$ cat config.mk
export PLATFORM = ihp-sg13g2
export DESIGN_NAME = sprite_mover
export DESIGN_NICKNAME = d
export VERILOG_FILES = /design/src/rtl/sprite_pkg.sv /design/src/rtl/sprite_axis_step.sv /design/src/rtl/sprite_mover.sv
export SDC_FILE = /design/constraint.sdc
export NUM_CORES = 1
export LEC_CHECK = 0
export BUFFER_PORTS_ARGS = -buffer_cell sg13g2_buf_2
export CAP_MARGIN = 20
export CORE_MARGIN = 22
export CORE_UTILIZATION = 62
export CTS_CLUSTER_SIZE = 5
export DETAILED_ROUTE_END_ITERATION = 12
export MAX_ROUTING_LAYER = Metal4
export PLACE_DENSITY_LB_ADDON = 0.25
export SYNTH_ARGS = -nofsm -noshare
export SYNTH_HDL_FRONTEND = slang
export SYNTH_SLANG_ARGS = --single-unit
$ cat constraint.sdc
create_clock -name i_clk -period 2.21 [get_ports i_clk]
set_input_delay 0.1105 -clock i_clk [delete_from_list [all_inputs] [get_ports i_clk]]
set_output_delay 0.1105 -clock i_clk [all_outputs]
set_load 0.1 [all_outputs]
$ cat src/rtl/sprite_pkg.sv
// rtl/sprite_pkg.sv - shared types, key map and widths for the sprite mover
package sprite_pkg;

   localparam int CW = 10;

   typedef enum logic [2:0] {
      DIR_IDLE  = 3'd0,
      DIR_UP    = 3'd1,
      DIR_DOWN  = 3'd2,
      DIR_LEFT  = 3'd3,
      DIR_RIGHT = 3'd4
   } dir_t;

   localparam logic [7:0] KEY_RECENTER = 8'h72;

   // Rows are players 0..3, columns are up/left/down/right.
   localparam logic [7:0] KEY_MAP [4][4] = '{
      '{8'h77, 8'h61, 8'h73, 8'h64},
      '{8'h69, 8'h6A, 8'h6B, 8'h6C},
      '{8'h74, 8'h66, 8'h67, 8'h68},
      '{8'h38, 8'h34, 8'h35, 8'h36}
   };

   function automatic dir_t key_dir(input logic [1:0] col);
      case (col)
         2'd0:    return DIR_UP;
         2'd1:    return DIR_LEFT;
         2'd2:    return DIR_DOWN;
         default: return DIR_RIGHT;
      endcase
   endfunction

   function automatic dir_t dir_decode(input logic [2:0] code);
      if (code > 3'd4) begin
         return DIR_IDLE;
      end
      return dir_t'(code);
   endfunction

endpackage

$ cat src/rtl/sprite_axis_step.sv
// rtl/sprite_axis_step.sv - one-axis coordinate step with clamp or wrap at the edges
module sprite_axis_step
   import sprite_pkg::*;
#(
   parameter int MAX  = 639,
   parameter int STEP = 4,
   parameter int WRAP = 0
) (
   input  logic [CW-1:0] pos_i,
   input  logic          inc_i,
   input  logic          dec_i,
   output logic [CW-1:0] pos_o
);

   localparam logic [CW:0] MAX_W  = (CW+1)'(MAX);
   localparam logic [CW:0] STEP_W = (CW+1)'(STEP);
   localparam logic [CW:0] SPAN_W = (CW+1)'(MAX + 1);

   logic [CW:0]   pos_w;
   logic [CW:0]   sum_w;
   logic [CW-1:0] res_w;

   // 11-bit intermediates keep pos+STEP and pos+SPAN-STEP free of overflow.
   always_comb begin
      pos_w = {1'b0, pos_i};
      sum_w = pos_w + STEP_W;
      res_w = pos_i;
      if (inc_i) begin
         if (sum_w > MAX_W) begin
            res_w = (WRAP != 0) ? CW'(sum_w - SPAN_W) : CW'(MAX_W);
         end else begin
            res_w = CW'(sum_w);
         end
      end else if (dec_i) begin
         if (pos_w < STEP_W) begin
            res_w = (WRAP != 0) ? CW'(pos_w + SPAN_W - STEP_W) : '0;
         end else begin
            res_w = CW'(pos_w - STEP_W);
         end
      end
      pos_o = res_w;
   end

endmodule

$ cat src/rtl/sprite_mover.sv
// rtl/sprite_mover.sv - keyboard-driven movement of up to four sprites with collision flag
module sprite_mover
   import sprite_pkg::*;
#(
   parameter int N_PLAYERS = 2,
   parameter int X_MAX     = 639,
   parameter int Y_MAX     = 479,
   parameter int STEP      = 4,
   parameter int WRAP      = 0,
   parameter int HIT       = 16,
   parameter int X_INIT    = 320,
   parameter int Y_INIT    = 240
) (
   input  logic                    i_clk,
   input  logic                    i_rst,
   input  logic                    i_key_valid,
   input  logic [7:0]              i_key_ascii,
   input  logic                    i_break,
   input  logic                    i_frame_tick,
   output logic [N_PLAYERS*CW-1:0] o_x,
   output logic [N_PLAYERS*CW-1:0] o_y,
   output logic [N_PLAYERS*3-1:0]  o_state,
   output logic                    o_moved,
   output logic                    o_collide
);

   localparam logic [CW-1:0] X_RST = CW'(X_INIT);
   localparam logic [CW-1:0] Y_RST = CW'(Y_INIT);
   localparam logic [CW:0]   HIT_W = (CW+1)'(HIT);

   dir_t          state_q [N_PLAYERS];
   dir_t          state_d [N_PLAYERS];
   dir_t          dir_eff [N_PLAYERS];
   logic [CW-1:0] x_q     [N_PLAYERS];
   logic [CW-1:0] x_d     [N_PLAYERS];
   logic [CW-1:0] x_step  [N_PLAYERS];
   logic [CW-1:0] y_q     [N_PLAYERS];
   logic [CW-1:0] y_d     [N_PLAYERS];
   logic [CW-1:0] y_step  [N_PLAYERS];
   logic          moved_q;
   logic          moved_d;
   logic          collide_q;
   logic          collide_d;
   logic          recenter;

   assign recenter = i_key_valid && !i_break && (i_key_ascii == KEY_RECENTER);

   always_ff @(posedge i_clk or posedge i_rst) begin
      if (i_rst) begin
         for (int p = 0; p < N_PLAYERS; p++) begin
            state_q[p] <= DIR_IDLE;
         end
      end else begin
         for (int p = 0; p < N_PLAYERS; p++) begin
            state_q[p] <= state_d[p];
         end
      end
   end

   // Keys of players beyond N_PLAYERS are never compared, so they fall through unmapped.
   always_comb begin
      for (int p = 0; p < N_PLAYERS; p++) begin
         state_d[p] = dir_eff[p];
         if (recenter) begin
            state_d[p] = DIR_IDLE;
         end else if (i_key_valid) begin
            for (int k = 0; k < 4; k++) begin
               if (i_key_ascii == KEY_MAP[p][k]) begin
                  if (!i_break) begin
                     state_d[p] = key_dir(2'(k));
                  end else if (dir_eff[p] == key_dir(2'(k))) begin
                     state_d[p] = DIR_IDLE;
                  end
               end
            end
         end
      end
   end

   always_comb begin
      o_state = '0;
      for (int p = 0; p < N_PLAYERS; p++) begin
         dir_eff[p]         = dir_decode(state_q[p]);
         o_state[p*3 +: 3]  = dir_eff[p];
      end
   end

   // Steps use the pre-event state, so a key arriving with the tick only affects later ticks.
   for (genvar p = 0; p < N_PLAYERS; p++) begin : g_player
      sprite_axis_step #(
         .MAX  (X_MAX),
         .STEP (STEP),
         .WRAP (WRAP)
      ) u_x_step (
         .pos_i (x_q[p]),
         .inc_i (i_frame_tick && (dir_eff[p] == DIR_RIGHT)),
         .dec_i (i_frame_tick && (dir_eff[p] == DIR_LEFT)),
         .pos_o (x_step[p])
      );

      sprite_axis_step #(
         .MAX  (Y_MAX),
         .STEP (STEP),
         .WRAP (WRAP)
      ) u_y_step (
         .pos_i (y_q[p]),
         .inc_i (i_frame_tick && (dir_eff[p] == DIR_DOWN)),
         .dec_i (i_frame_tick && (dir_eff[p] == DIR_UP)),
         .pos_o (y_step[p])
      );

      assign o_x[p*CW +: CW] = x_q[p];
      assign o_y[p*CW +: CW] = y_q[p];
   end

   always_comb begin
      moved_d = 1'b0;
      for (int p = 0; p < N_PLAYERS; p++) begin
         x_d[p] = recenter ? X_RST : x_step[p];
         y_d[p] = recenter ? Y_RST : y_step[p];
         if ((x_d[p] != x_q[p]) || (y_d[p] != y_q[p])) begin
            moved_d = 1'b1;
         end
      end
   end

   always_ff @(posedge i_clk or posedge i_rst) begin
      if (i_rst) begin
         for (int p = 0; p < N_PLAYERS; p++) begin
            x_q[p] <= X_RST;
            y_q[p] <= Y_RST;
         end
         moved_q <= 1'b0;
      end else begin
         for (int p = 0; p < N_PLAYERS; p++) begin
            x_q[p] <= x_d[p];
            y_q[p] <= y_d[p];
         end
         moved_q <= moved_d;
      end
   end

   function automatic logic near(input logic [CW-1:0] a, input logic [CW-1:0] b);
      logic [CW-1:0] diff;
      diff = (a > b) ? (a - b) : (b - a);
      return {1'b0, diff} < HIT_W;
   endfunction

   always_comb begin
      collide_d = 1'b0;
      for (int i = 0; i < N_PLAYERS; i++) begin
         for (int j = i + 1; j < N_PLAYERS; j++) begin
            if (near(x_q[i], x_q[j]) && near(y_q[i], y_q[j])) begin
               collide_d = 1'b1;
            end
         end
      end
   end

   always_ff @(posedge i_clk or posedge i_rst) begin
      if (i_rst) begin
         collide_q <= 1'b0;
      end else begin
         collide_q <= collide_d;
      end
   end

   assign o_moved   = moved_q;
   assign o_collide = collide_q;

endmodule

[Word-level counts from Yosys, hierarchy flattened]
Cells that the tools add are included.
Operators by class
  eq/ne operators: 21
  add/subtract/negate cells: 12
  muxes and demuxes: 59
  reduce and logical (&&, ||, !) cells: 14
  order comparisons: 14
Operators with widths (count)
  $mux W10: 22
  $mux W3: 32
  $eq A8 B7 Y1 const B: 9
  $add A10 B3 Y11 const B: 4
  $lt A10 B3 Y1 const B: 4
  $ne A10 B10 Y1: 4
  $sub A10 B10 Y10: 4
  $sub A10 B3 Y10 const B: 4
  $gt A11 B10 Y1 const B: 2
  $gt A11 B9 Y1 const B: 2
  $gt A10 B10 Y1: 2
  $lt A10 B5 Y1 const B: 2
  $eq A3 B2 Y1 const B: 4
  $logic_and A1 B1 Y1: 11
  $eq A3 B1 Y1 const B: 2
  $eq A3 B3 Y1 const B: 2
  $gt A3 B3 Y1 const B: 2
  $mux W1: 5
  $logic_or A1 B1 Y1: 2
  $logic_not A1 Y1: 1
Word-level totals
  word-level logic and storage cells: 128
  bits of input ports: 13
  bits in registers: 48
  output and inout bits: 48

[Depth between registers and ports, before layout]
Gate-level depths: netlist of run 1.
  depth in word-level cells: 18
  depth in mapped cells: 14
  depth with buffers taken out: 11

[Modules after synthesis]
Synthesis of run 1 repeated with hierarchy kept, for this count alone.
Second synthesis, totals
  cell total of the unflattened synthesis: 847
  area, all modules: 10236.0 um2
By module, submodules not included
  sprite_mover: sequential area each 2351.5 um2, instances 1, area an instance 7209.9 um2, cells each 537
  sprite_axis_step (g_player[0].u_x_step ...): sequential area each 0.0 um2, instances 2, area an instance 783.7 um2, cells each 82
  sprite_axis_step (g_player[0].u_y_step ...): sequential area each 0.0 um2, instances 2, area an instance 729.4 um2, cells each 73

[Worst setup path before layout of run 1]
OpenSTA, ideal clock, no wires.
  path type: reg-to-reg
  start: register y_q, in the netlist o_y[8]
  end: register collide_q (netlist: o_collide)
  data arrival time: 2.035 ns
  required time: 2.090 ns
  slack: 0.055 ns
  setup time: 0.120 ns
  period minus slack after synthesis: 2.155 ns
  buffers on the path: 3
  stages on the path, launching flop included: 14
  cells stage by stage: dfrbpq_1 buf_4 xor2_1 nor2_1 and2_1 and2_1 buf_2 a21o_2 buf_8 mux2_1 and4_1 nand4_1 nor4_2 and4_1
Between the ends
  longest elaborated chain between the ends: 5
  elaborated cells between the ends (all ways): 7
  those cells by class: add/sub: 2; order compare: 2; mux: 2; reduce/logical: 1
Ends and longest elaborated chain
  start: declaration: line sprite_mover.sv:37  | logic [CW-1:0] y_q [N_PLAYERS];
  start signal: indexed assignment: line sprite_mover.sv:137  | y_q[p] <= y_d[p];
  $sub A10 B10 Y10 or $gt A10 B10 Y1 (tied branches): line sprite_mover.sv:145  | diff = (a > b) ? (a - b) : (b - a);
  $mux W10 *: line sprite_mover.sv:145
  $lt A10 B5 Y1 *: line sprite_mover.sv:146  | return {1'b0, diff} < HIT_W;
  $logic_and A1 B1 Y1 *: line sprite_mover.sv:153  | if (near(x_q[i], x_q[j]) && near(y_q[i], y_q[j])) begin
  $mux W1 *: line sprite_mover.sv:153
  net collide_d: line sprite_mover.sv:43  | logic collide_d;
  end signal: assignment: line sprite_mover.sv:164  | collide_q <= collide_d;
  end: declaration: line sprite_mover.sv:42  | logic collide_q;
Mark *: on every way through the listed nets, which the timed path passes. The rest lies on a longest branch.

[Final worst setup path of run 1]
  start: register y_q, in the netlist o_y[13]
  end: register collide_q (netlist: o_collide)
Same word-level chain as after synthesis.

==> results of run 1 <==
[registers in the layout (all words and copies together) (netlist names)]
name,cells
o_y,20
o_moved,1
o_x,20
o_collide,1
state_q,6
[Yosys cell counts (3+ instances only)]
master and count:
a21o_1 18, a21oi_1 85, a221oi_1 27, a22oi_1 19, and2_1 30, and3_1 5
and4_1 3, buf_1 33, buf_2 32, buf_4 11, buf_8 5, dfrbpq_1 48
inv_1 40, inv_2 3, mux2_1 10, nand2_1 69, nand2b_1 36, nand3_1 37
nand3b_1 9, nand4_1 19, nor2_1 85, nor2b_1 25, nor3_1 36, nor3_2 4
nor4_1 15, nor4_2 5, o21ai_1 86, or2_1 17, or3_1 12, or4_1 4
xnor2_1 25, xor2_1 16
[final timing paths]
| path | from | endpoint | slack, ns | cells past startpoint |
|---|---|---|---|---|
| max | o_y[13]$_DFF_PP0_ | o_collide$_DFF_PP0_ | 0.15 | 11 |
| min | i_key_valid | state_q[4]$_DFF_PP0_ | 0.06 | 2 |
| max reg2reg | o_y[13]$_DFF_PP0_ | o_collide$_DFF_PP0_ | 0.15 | 11 |
| max in group asynchronous | i_rst | o_x[12]$_DFF_PP0_ | 1.45 | 4 |
| min reg2reg | o_y[10]$_DFF_PP0_ | o_y[10]$_DFF_PP0_ | 0.37 | 2 |
| min in group asynchronous | i_rst | o_x[4]$_DFF_PP0_ | 0.17 | 2 |
[critical path, cell delays in order, from the launching register on]
cell and delay [ns]:
dfrbpq_1 0.28, buf_1 0.19, buf_1 0.14, nor2_1 0.09
a21o_1 0.17, o21ai_1 0.18, a21oi_2 0.14, mux2_1 0.16
and4_1 0.15, nand4_1 0.14, nor4_2 0.14, and4_1 0.16
[metrics by stage]
step,cells,power (W)
2_1_floorplan,879,0.00501
3_3_place_gp,941,0.00564
3_5_place_dp,941,0.00575
4_1_cts,950,0.00612
5_1_grt,951,0.00657
6_report,951,0.00625
[power groups by stage]
stage               Clock [W]  Sequential (W)  Combinational (W)
global route         0.000395         0.00177            0.00441
finish               0.000362         0.00174            0.00415
CTS                  0.000365         0.00174            0.00402
detailed placement          0         0.00175            0.00400
floorplan                   0         0.00203            0.00298
global placement            0         0.00174            0.00390
[layer usage]
metal	share of wire (%)	global-route usage (%)
Metal2	46	29.9
Metal3	44	18.2
Metal4	9.5	0.928
Metal5	0	-
[cells by family (layout without fill, tap and decap cells)]
kind of cell | count (synthesis) | after routing
simple gates | 418 | 418
compound gates | 238 | 238
buf+inv | 124 | 196
flops | 48 | 48
xor+xnor | 41 | 41
mux | 10 | 10
[timing repair]
action                                  CTS  global route
endpoints found under the setup margin    0             2
resized for setup                         0             2
setup buffers                             0             1
[cell type report]
class                           count  area, sq um  area share, %
Sequential cell                    48         2350           21.5
Multi-Input combinational cell    707         7040           64.3
Timing Repair Buffer              144         1180           10.8
Clock buffer                        9          131           1.19
Inverter                           43          240           2.19
==> key figures, run 1 <==
Place
  • DP HPWL: 22,100 microns
  • Area after DPL: 10,800 sq um
  • Port bufs: 60
  • RD Place Congestion: 0.713
  • DP Worst Slack: 0.122 ns

Route
  • DR vias: 6,940
  • Drt initial violations: 639
  • Drt drc: 0
  • DR vias/cell: 7.30
  • Post-DR wirelength/cell: 28.7 microns
  • Metal3 wire length: 12,100 microns
  • Routed wire length: 27,300 microns
  • Final ANT Viol Nets: 0
  • Drt first pass iters: 7
  • Routed wl Metal4: 2580 microns
  • Metal2 WL: 12,600 microns

Timing
  • Final setup fails: 0
  • Final period util: 93.0%
  • Worst hold margin: 0.0565 ns
  • Setup TNS: 0 ns
  • RSZ-0062 raised after global routing: no
  • Max Freq: 487 MHz
  • Slew Viols, Final: 0
  • Slew @ Worst Pin: 0.494 ns
  • Max-fanout violation count: 0
  • Skew final: 0.0116 ns
  • Crit path time final: 2.06 ns
  • Fin worst setup slack: 0.155 ns
  • Slew margin rel.: 80.3%
  • Final hold viol count: 0

Cells and area
  • Most common cell after layout, fill and taps aside: o21ai_1
  • Fin area: 10,900 sq um
  • Filler cells: 946
  • Share of cells above drive strength 1: 10.3%
  • Nets: 966
  • Syn-to-layout area delta: 4.95%
  • Fin util: 65.9%
  • # diodes: 0
  • Most frequent cells in the layout: o21ai_1, nor2_1, a21oi_1

Global routing
  • Vias in the first global route: 6,464
  • GRT Overall Usage: 16.5%
  • Largest net degree at the start of global routing: 9
  • GRT Residual Overflow: 0
  • Initial antenna violation count: 0
  • First-pass GRT wire length: 42,200 microns

Synth
  • Largest family of logic cells by synthesized area: simple AND/OR/NAND/NOR gates
  • Sequential area share after synthesis: 22.6%
  • Synth Register Bits: 48
  • Post-synthesis compound-gate area fraction: 23.2%
  • XOR/XNOR Fraction of Synth Area: 5.71%
  • Cell taking the most area after synthesis: dfrbpq_1
  • Cells after Synth: 879
  • Synth Flop Type: dfrbpq_1
  • Mux cell area share after synthesis: 1.74%
  • Mapped Nets: 892
  • Syn Std Cell Area: 10,400 sq um
  • Syn avg cell area: 11.9 sq um
  • Yosys cell types: 39
  • Synthesized-area fraction occupied by and/or/nand/nor cells: 36.7%
  • Yosys top cell area share: 22.6%
  • Warnings from Yosys: 1
  • Dominant cells by area after synthesis: dfrbpq_1, o21ai_1, a21oi_1

Pwr
  • Sw power: 0.00324 W
  • Power density over the cells: 572 nW/um^2
  • Seq pwr share: 27.9%
  • Lkg Pwr: 390 nW
  • Int Pwr: 0.00301 W
  • Clk pwr share: 5.8%
  • Comb pwr share: 66.4%
  • Sw Ratio: 51.8%
  • Worst IR drop on VDD: 18.6 mV

Status
  • Status: finished, final reports clean

Clock tree
  • CTS buffer count: 9
  • H-tree Lvls: 3
  • CTS tree: built
  • Hold buffers post-CTS: 0
  • CTS root buffer: buf_4
  • Clock Latency Late Sink: 0.25 ns
  • Worst-path clk slew: 0.05 ns
  • Clock tree buffer depth: 2
  • Clk sinks: 48

Hold path
  • Hold/Removal Path Class: primary input to register

Floorplanning
  • Core Region: 16,600 sq um
  • Die width: 174 microns
  • Top Ports: 61
  • Initial core utilization: 62.8%
  • Die height: 174 microns
  • Rows: 34
  • Die area: 30,200 sq um
  • # Taps: 0

Worst setup path
  • Setup crit start kind: register
  • CP arrival: 2.18 ns
  • Critical path peak fanout: 8
  • Worst setup EP type: register
  • CP required: 2.33 ns
  • Setup Crit Path Kind: register to register

Run
  • Max-Cap Viols: 0
No activity file was read; power rests on OpenSTA's default activity.
==> run 2: changes to the inputs <==
--- a/config.mk
+++ b/config.mk
@@ -12,7 +12,7 @@
 export CTS_CLUSTER_SIZE = 5
 export DETAILED_ROUTE_END_ITERATION = 12
 export MAX_ROUTING_LAYER = Metal4
-export PLACE_DENSITY_LB_ADDON = 0.25
+export PLACE_DENSITY = 0.83
 export SYNTH_ARGS = -nofsm -noshare
 export SYNTH_HDL_FRONTEND = slang
 export SYNTH_SLANG_ARGS = --single-unit
==> key figures, run 2 (same netlist as run 1, synthesis figures left out) <==
Route
  • Routed wire length: 27,400 microns
  • Drt first pass iters: 5
  • Final ANT Viol Nets: 0
  • DR vias: 7,016
  • DR vias/cell: 7.32
  • Post-DR wirelength/cell: 28.6 microns
  • Drt initial violations: 584
  • Drt drc: 0

Place
  • Port bufs: 60
  • DP Worst Slack: 0.0819 ns
  • RD Place Congestion: 0.701
  • DP HPWL: 22,100 microns
  • Placed Cells: 939

Worst setup path
  • Reg2Reg Depth: 10
  • Slowest-stage cell, CP: a221oi_1
  • Setup Crit Path Kind: register to register
  • FF-to-FF End: o_collide$_DFF_PP0_
  • Critical path cell sequence: inv_2 > a221oi_1 > o21ai_1 > a221oi_1 > a21oi_2 > mux2_1 > and4_1 > nand4_1 > nor4_2 > and4_1
  • CP required: 2.32 ns
  • Register-to-Register Setup Slack: 0.03 ns
  • Setup crit start kind: register
  • Max incr delay on CP: 0.42 ns
  • Worst setup startpoint: o_y[6]$_DFF_PP1_
  • R2r startpoint: o_y[6]$_DFF_PP1_
  • CP endpoint: o_collide$_DFF_PP0_
  • Worst setup EP type: register
  • CP arrival: 2.30 ns
  • Critical path peak fanout: 7

Floorplanning
  • Top Ports: 61
  • Rows: 34
  • # Taps: 0
  • Die area: 30,200 sq um
  • Initial core utilization: 62.8%
  • Core Region: 16,600 sq um
  • Die width: 174 microns
  • Die height: 174 microns

Timing
  • Final hold viol count: 0
  • RSZ-0062 raised after global routing: yes
  • Fin worst setup slack: 0.0258 ns
  • Crit path time final: 2.18 ns
  • Slew @ Worst Pin: 0.486 ns
  • Slew Viols, Final: 0
  • Final period util: 98.8%
  • Worst hold margin: 0.0663 ns
  • Max Freq: 458 MHz
  • Slew margin rel.: 80.6%
  • Final setup fails: 0
  • Max-fanout violation count: 0
  • Skew final: 0.0110 ns

Clock tree
  • H-tree Lvls: 3
  • CTS tree: built
  • Clock Latency Late Sink: 0.24 ns
  • Clk sinks: 48
  • Worst-path clk slew: 0.06 ns
  • Hold buffers post-CTS: 0
  • CTS root buffer: buf_4
  • CTS buffer count: 9
  • Clock tree buffer depth: 2

Cells and area
  • Most common cell after layout, fill and taps aside: buf_1
  • Share of cells above drive strength 1: 10.2%
  • Most frequent cells in the layout: buf_1, o21ai_1, nor2_1, a21oi_1, nand2_1
  • Nets: 973
  • Layout Cells excl Fill: 958
  • Syn-to-layout area delta: 5.26%
  • # diodes: 0

Global routing
  • GRT Residual Overflow: 0
  • Vias in the first global route: 6,351
  • Initial antenna violation count: 0
  • Largest net degree at the start of global routing: 9
  • First-pass GRT wire length: 41,900 microns
  • GRT Overall Usage: 16.3%

Pwr
  • Lkg Pwr: 393 nW
  • Power density over the cells: 569 nW/um^2
  • Worst IR drop on VDD: 12.3 mV

Run
  • Max-Cap Viols: 0

Hold path
  • Hold/Removal Path Class: primary input to register

Status
  • Status: finished, final reports clean
==> run 2: cell types whose count changed in the layout (fill, tap and decap cells not counted), sizes merged <==
cell / change
buf: +7
==> run 2: worst max-delay path: cells and delay by family, from the launching register on <==
| kind | cells | cell delay, ns |
|---|---|---|
| AOI/OAI and AO/OA | 4 | 0.96 |
| and+or+nand+nor | 4 | 0.61 |
| DFF | 1 | 0.24 |
| muxes | 1 | 0.17 |
| buffers and inverters | 1 | 0.10 |
==> run 2: routing by layer <==
metal	share of wire, %	wire length [microns]	global-route usage, %	vias to the layer above
Metal1	-	-	-	3263
Metal2	47	12900	30.6	3258
Metal3	43	11700	17.7	495
Metal4	10	2800	0.314	0
Metal5	0	0	-	-
==> run 2: layout make-up <==
type,count,area (sq um)
multi-input cells,707,7030
fillers,916,5630
flip-flops and latches,48,2350
repair buffers,151,1210
inverters,43,240
clock buffers,9,131
==> run 2: through the flow <==
stage / TNS, ns / instance area (sq um) / power, W / utilization, %
2_1_floorplan: 0 / 10400 / 0.00501 / -
3_3_place_gp: 0 / 10800 / 0.00563 / 64.8
3_5_place_dp: 0 / 10800 / 0.00573 / 64.8
4_1_cts: 0 / 10900 / 0.00609 / 65.6
5_1_grt: -0.0662 / 11000 / 0.00657 / 66.1
6_report: 0 / 11000 / 0.00624 / 66.1
==> run 2: how the worst min path moves through the flow <==
stage	to	slack, ns	from	cells past startpoint
after CTS	state_q[3]$_DFF_PP0_	0.05	i_key_valid	2
after detailed placement	state_q[3]$_DFF_PP0_	0.31	i_key_valid	2
after global placement	state_q[3]$_DFF_PP0_	0.30	i_key_valid	2
after global routing	state_q[4]$_DFF_PP0_	0.06	i_key_valid	2
after floorplan	state_q[3]$_DFF_PP0_	0.19	i_key_valid	1
final	state_q[3]$_DFF_PP0_	0.07	i_key_valid	2
==> run 2: what timing repair did <==
action / in CTS / in global routing
hold endpoints to repair: 0 / 0
setup buffers: 0 / 10
gates resized for setup: 0 / 3
setup endpoints to repair: 0 / 2
==> run 2: report_power, final <==
part	switching, W	internal [W]
logic	0.00277	0.00138
clock network	0.000204	0.000150
registers	0.000247	0.00148
total	0.00322	0.00302
==> run 3: changes to the inputs <==
--- a/config.mk
+++ b/config.mk
@@ -6,13 +6,12 @@
 export NUM_CORES = 1
 export LEC_CHECK = 0
 export BUFFER_PORTS_ARGS = -buffer_cell sg13g2_buf_2
-export CAP_MARGIN = 20
 export CORE_MARGIN = 22
 export CORE_UTILIZATION = 62
 export CTS_CLUSTER_SIZE = 5
 export DETAILED_ROUTE_END_ITERATION = 12
 export MAX_ROUTING_LAYER = Metal4
-export PLACE_DENSITY = 0.83
+export PLACE_DENSITY = 0.89
 export SYNTH_ARGS = -nofsm -noshare
 export SYNTH_HDL_FRONTEND = slang
 export SYNTH_SLANG_ARGS = --single-unit
==> key figures, run 3 (same netlist as run 1, synthesis figures left out) <==
Clock tree
  • Clk sinks: 48
  • H-tree Lvls: 3
  • Hold buffers post-CTS: 0
  • CTS root buffer: buf_4
  • Clock Latency Late Sink: 0.24 ns
  • CTS buffer count: 9
  • CTS tree: built
  • Worst-path clk slew: 0.05 ns
  • Clock tree buffer depth: 2

Timing
  • Crit path time final: 2.07 ns
  • Final setup fails: 0
  • Skew final: 0.00655 ns
  • Final hold viol count: 0
  • Worst hold margin: 0.0651 ns
  • Slew Viols, Final: 0
  • Setup TNS: 0 ns
  • Slew margin rel.: 82.1%
  • Slew @ Worst Pin: 0.449 ns
  • Max Freq: 482 MHz
  • RSZ-0062 raised after global routing: no
  • Max-fanout violation count: 0
  • Fin worst setup slack: 0.135 ns
  • Final period util: 93.9%

Route
  • Routed wl Metal4: 2590 microns
  • Drt drc: 0
  • Drt first pass iters: 4
  • DR vias: 6,760
  • Final ANT Viol Nets: 0
  • Post-DR wirelength/cell: 26.6 microns
  • Routed wire length: 25,400 microns
  • DR vias/cell: 7.08
  • Drt initial violations: 586
  • Metal3 wire length: 11,000 microns
  • Metal2 WL: 11,800 microns

Floorplanning
  • Die area: 30,200 sq um
  • Die height: 174 microns
  • Top Ports: 61
  • Core Region: 16,600 sq um
  • # Taps: 0
  • Die width: 174 microns
  • Initial core utilization: 62.8%
  • Rows: 34

Worst setup path
  • Reg2Reg Depth: 10
  • FF-to-FF End: o_moved$_DFF_PP0_
  • Critical path peak fanout: 6
  • Worst setup EP type: register
  • CP required: 2.30 ns
  • Register-to-Register Setup Slack: 0.14 ns
  • Setup crit start kind: register
  • CP arrival: 2.17 ns
  • Setup Crit Path Kind: register to register
  • Worst setup startpoint: o_x[12]$_DFF_PP0_
  • R2r startpoint: o_x[12]$_DFF_PP0_
  • CP endpoint: o_moved$_DFF_PP0_

Global routing
  • First-pass GRT wire length: 40,200 microns
  • GRT Overall Usage: 15.4%
  • Metal4 usage: 0.688%
  • Top Usage Layer GRT: Metal2
  • Metal2 Use GR: 28.5%
  • Metal3 Use GR: 16.7%
  • GRT Residual Overflow: 0
  • Largest net degree at the start of global routing: 9
  • Initial antenna violation count: 0
  • Vias in the first global route: 6,349

Pwr
  • Power density over the cells: 563 nW/um^2
  • Worst IR drop on VDD: 6.83 mV
  • Tot Pwr: 0.00617 W
  • Lkg Pwr: 392 nW

Cells and area
  • Most common cell after layout, fill and taps aside: o21ai_1
  • Nets: 970
  • Share of cells above drive strength 1: 10.8%
  • Filler cells: 942
  • Area of the multi-input gates: 7040 sq um
  • Most frequent cells in the layout: o21ai_1, nor2_1, a21oi_1
  • Syn-to-layout area delta: 5.26%
  • Fin area: 11,000 sq um
  • FF+latch area: 2350 sq um
  • # diodes: 0

Place
  • RD Place Congestion: 0.721
  • Port bufs: 60
  • DP HPWL: 20,700 microns
  • DP Worst Slack: 0.113 ns
  • Area after DPL: 10,800 sq um

Hold path
  • Hold/Removal Path Class: primary input to register

Run
  • Max-Cap Viols: 0

Status
  • Status: finished, final reports clean
[run 3: cell types whose count changed in the layout (fill, tap and decap cells not counted)]
| cell | before | now |
|---|---|---|
| dfrbpq_2 | 1 | 0 |
| nand2b_1 | 36 | 34 |
| buf_4 | 9 | 10 |
| buf_2 | 64 | 67 |
| buf_1 | 87 | 80 |
| nand2b_2 | 2 | 4 |
| dfrbpq_1 | 47 | 48 |
[run 3: power breakdown]
group / switching (W) / internal (W) / total, W
Combinational: 0.00271 / 0.00138 / 0.00409
Clock: 0.000193 / 0.000150 / 0.000344
Sequential: 0.000251 / 0.00148 / 0.00173
Total: 0.00316 / 0.00301 / 0.00617
[run 3: cell type report]
cell class | instances | area share (%)
Clock buffer | 9 | 1.19
Timing Repair Buffer | 148 | 11.0
Sequential cell | 48 | 21.4
Inverter | 43 | 2.18
Multi-Input combinational cell | 707 | 64.2
[run 3: critical path: stages (launching register included)]
cell      delay, ns
dfrbpq_1       0.24
buf_1          0.18
nand4_1        0.30
nor2_2         0.19
o21ai_1        0.17
nor2_2         0.16
a21oi_1        0.06
a21oi_1        0.12
xor2_1         0.12
nor4_1         0.24
nand4_1        0.15
[run 3: timing repair]
item                       4_1_cts  5_1_grt
resized for setup                0        5
setup endpoints to repair        0        2
setup buffers                    0        4
[run 3: worst min path at each step]
stage                 from  depth (start not counted)              endpoint  slack, ns
2_1_floorplan  i_key_valid                          1  state_q[3]$_DFF_PP0_       0.19
3_3_place_gp   i_key_valid                          2  state_q[3]$_DFF_PP0_       0.30
3_5_place_dp   i_key_valid                          2  state_q[3]$_DFF_PP0_       0.30
4_1_cts        i_key_valid                          2  state_q[3]$_DFF_PP0_       0.05
5_1_grt        i_key_valid                          2  state_q[3]$_DFF_PP0_       0.05
6_report       i_key_valid                          2  state_q[3]$_DFF_PP0_       0.07
[run 3: layer usage]
layer	part of all wire (%)	vias to the layer above
Metal1	-	3252
Metal2	46	3062
Metal5	0	-
Metal4	10	0
Metal3	43	446
[run 3: stage by stage]
step / utilization, % / instances
2_1_floorplan: - / 879
3_3_place_gp: 65.0 / 942
3_5_place_dp: 65.0 / 942
4_1_cts: 65.8 / 951
5_1_grt: 66.1 / 955
6_report: 66.1 / 955
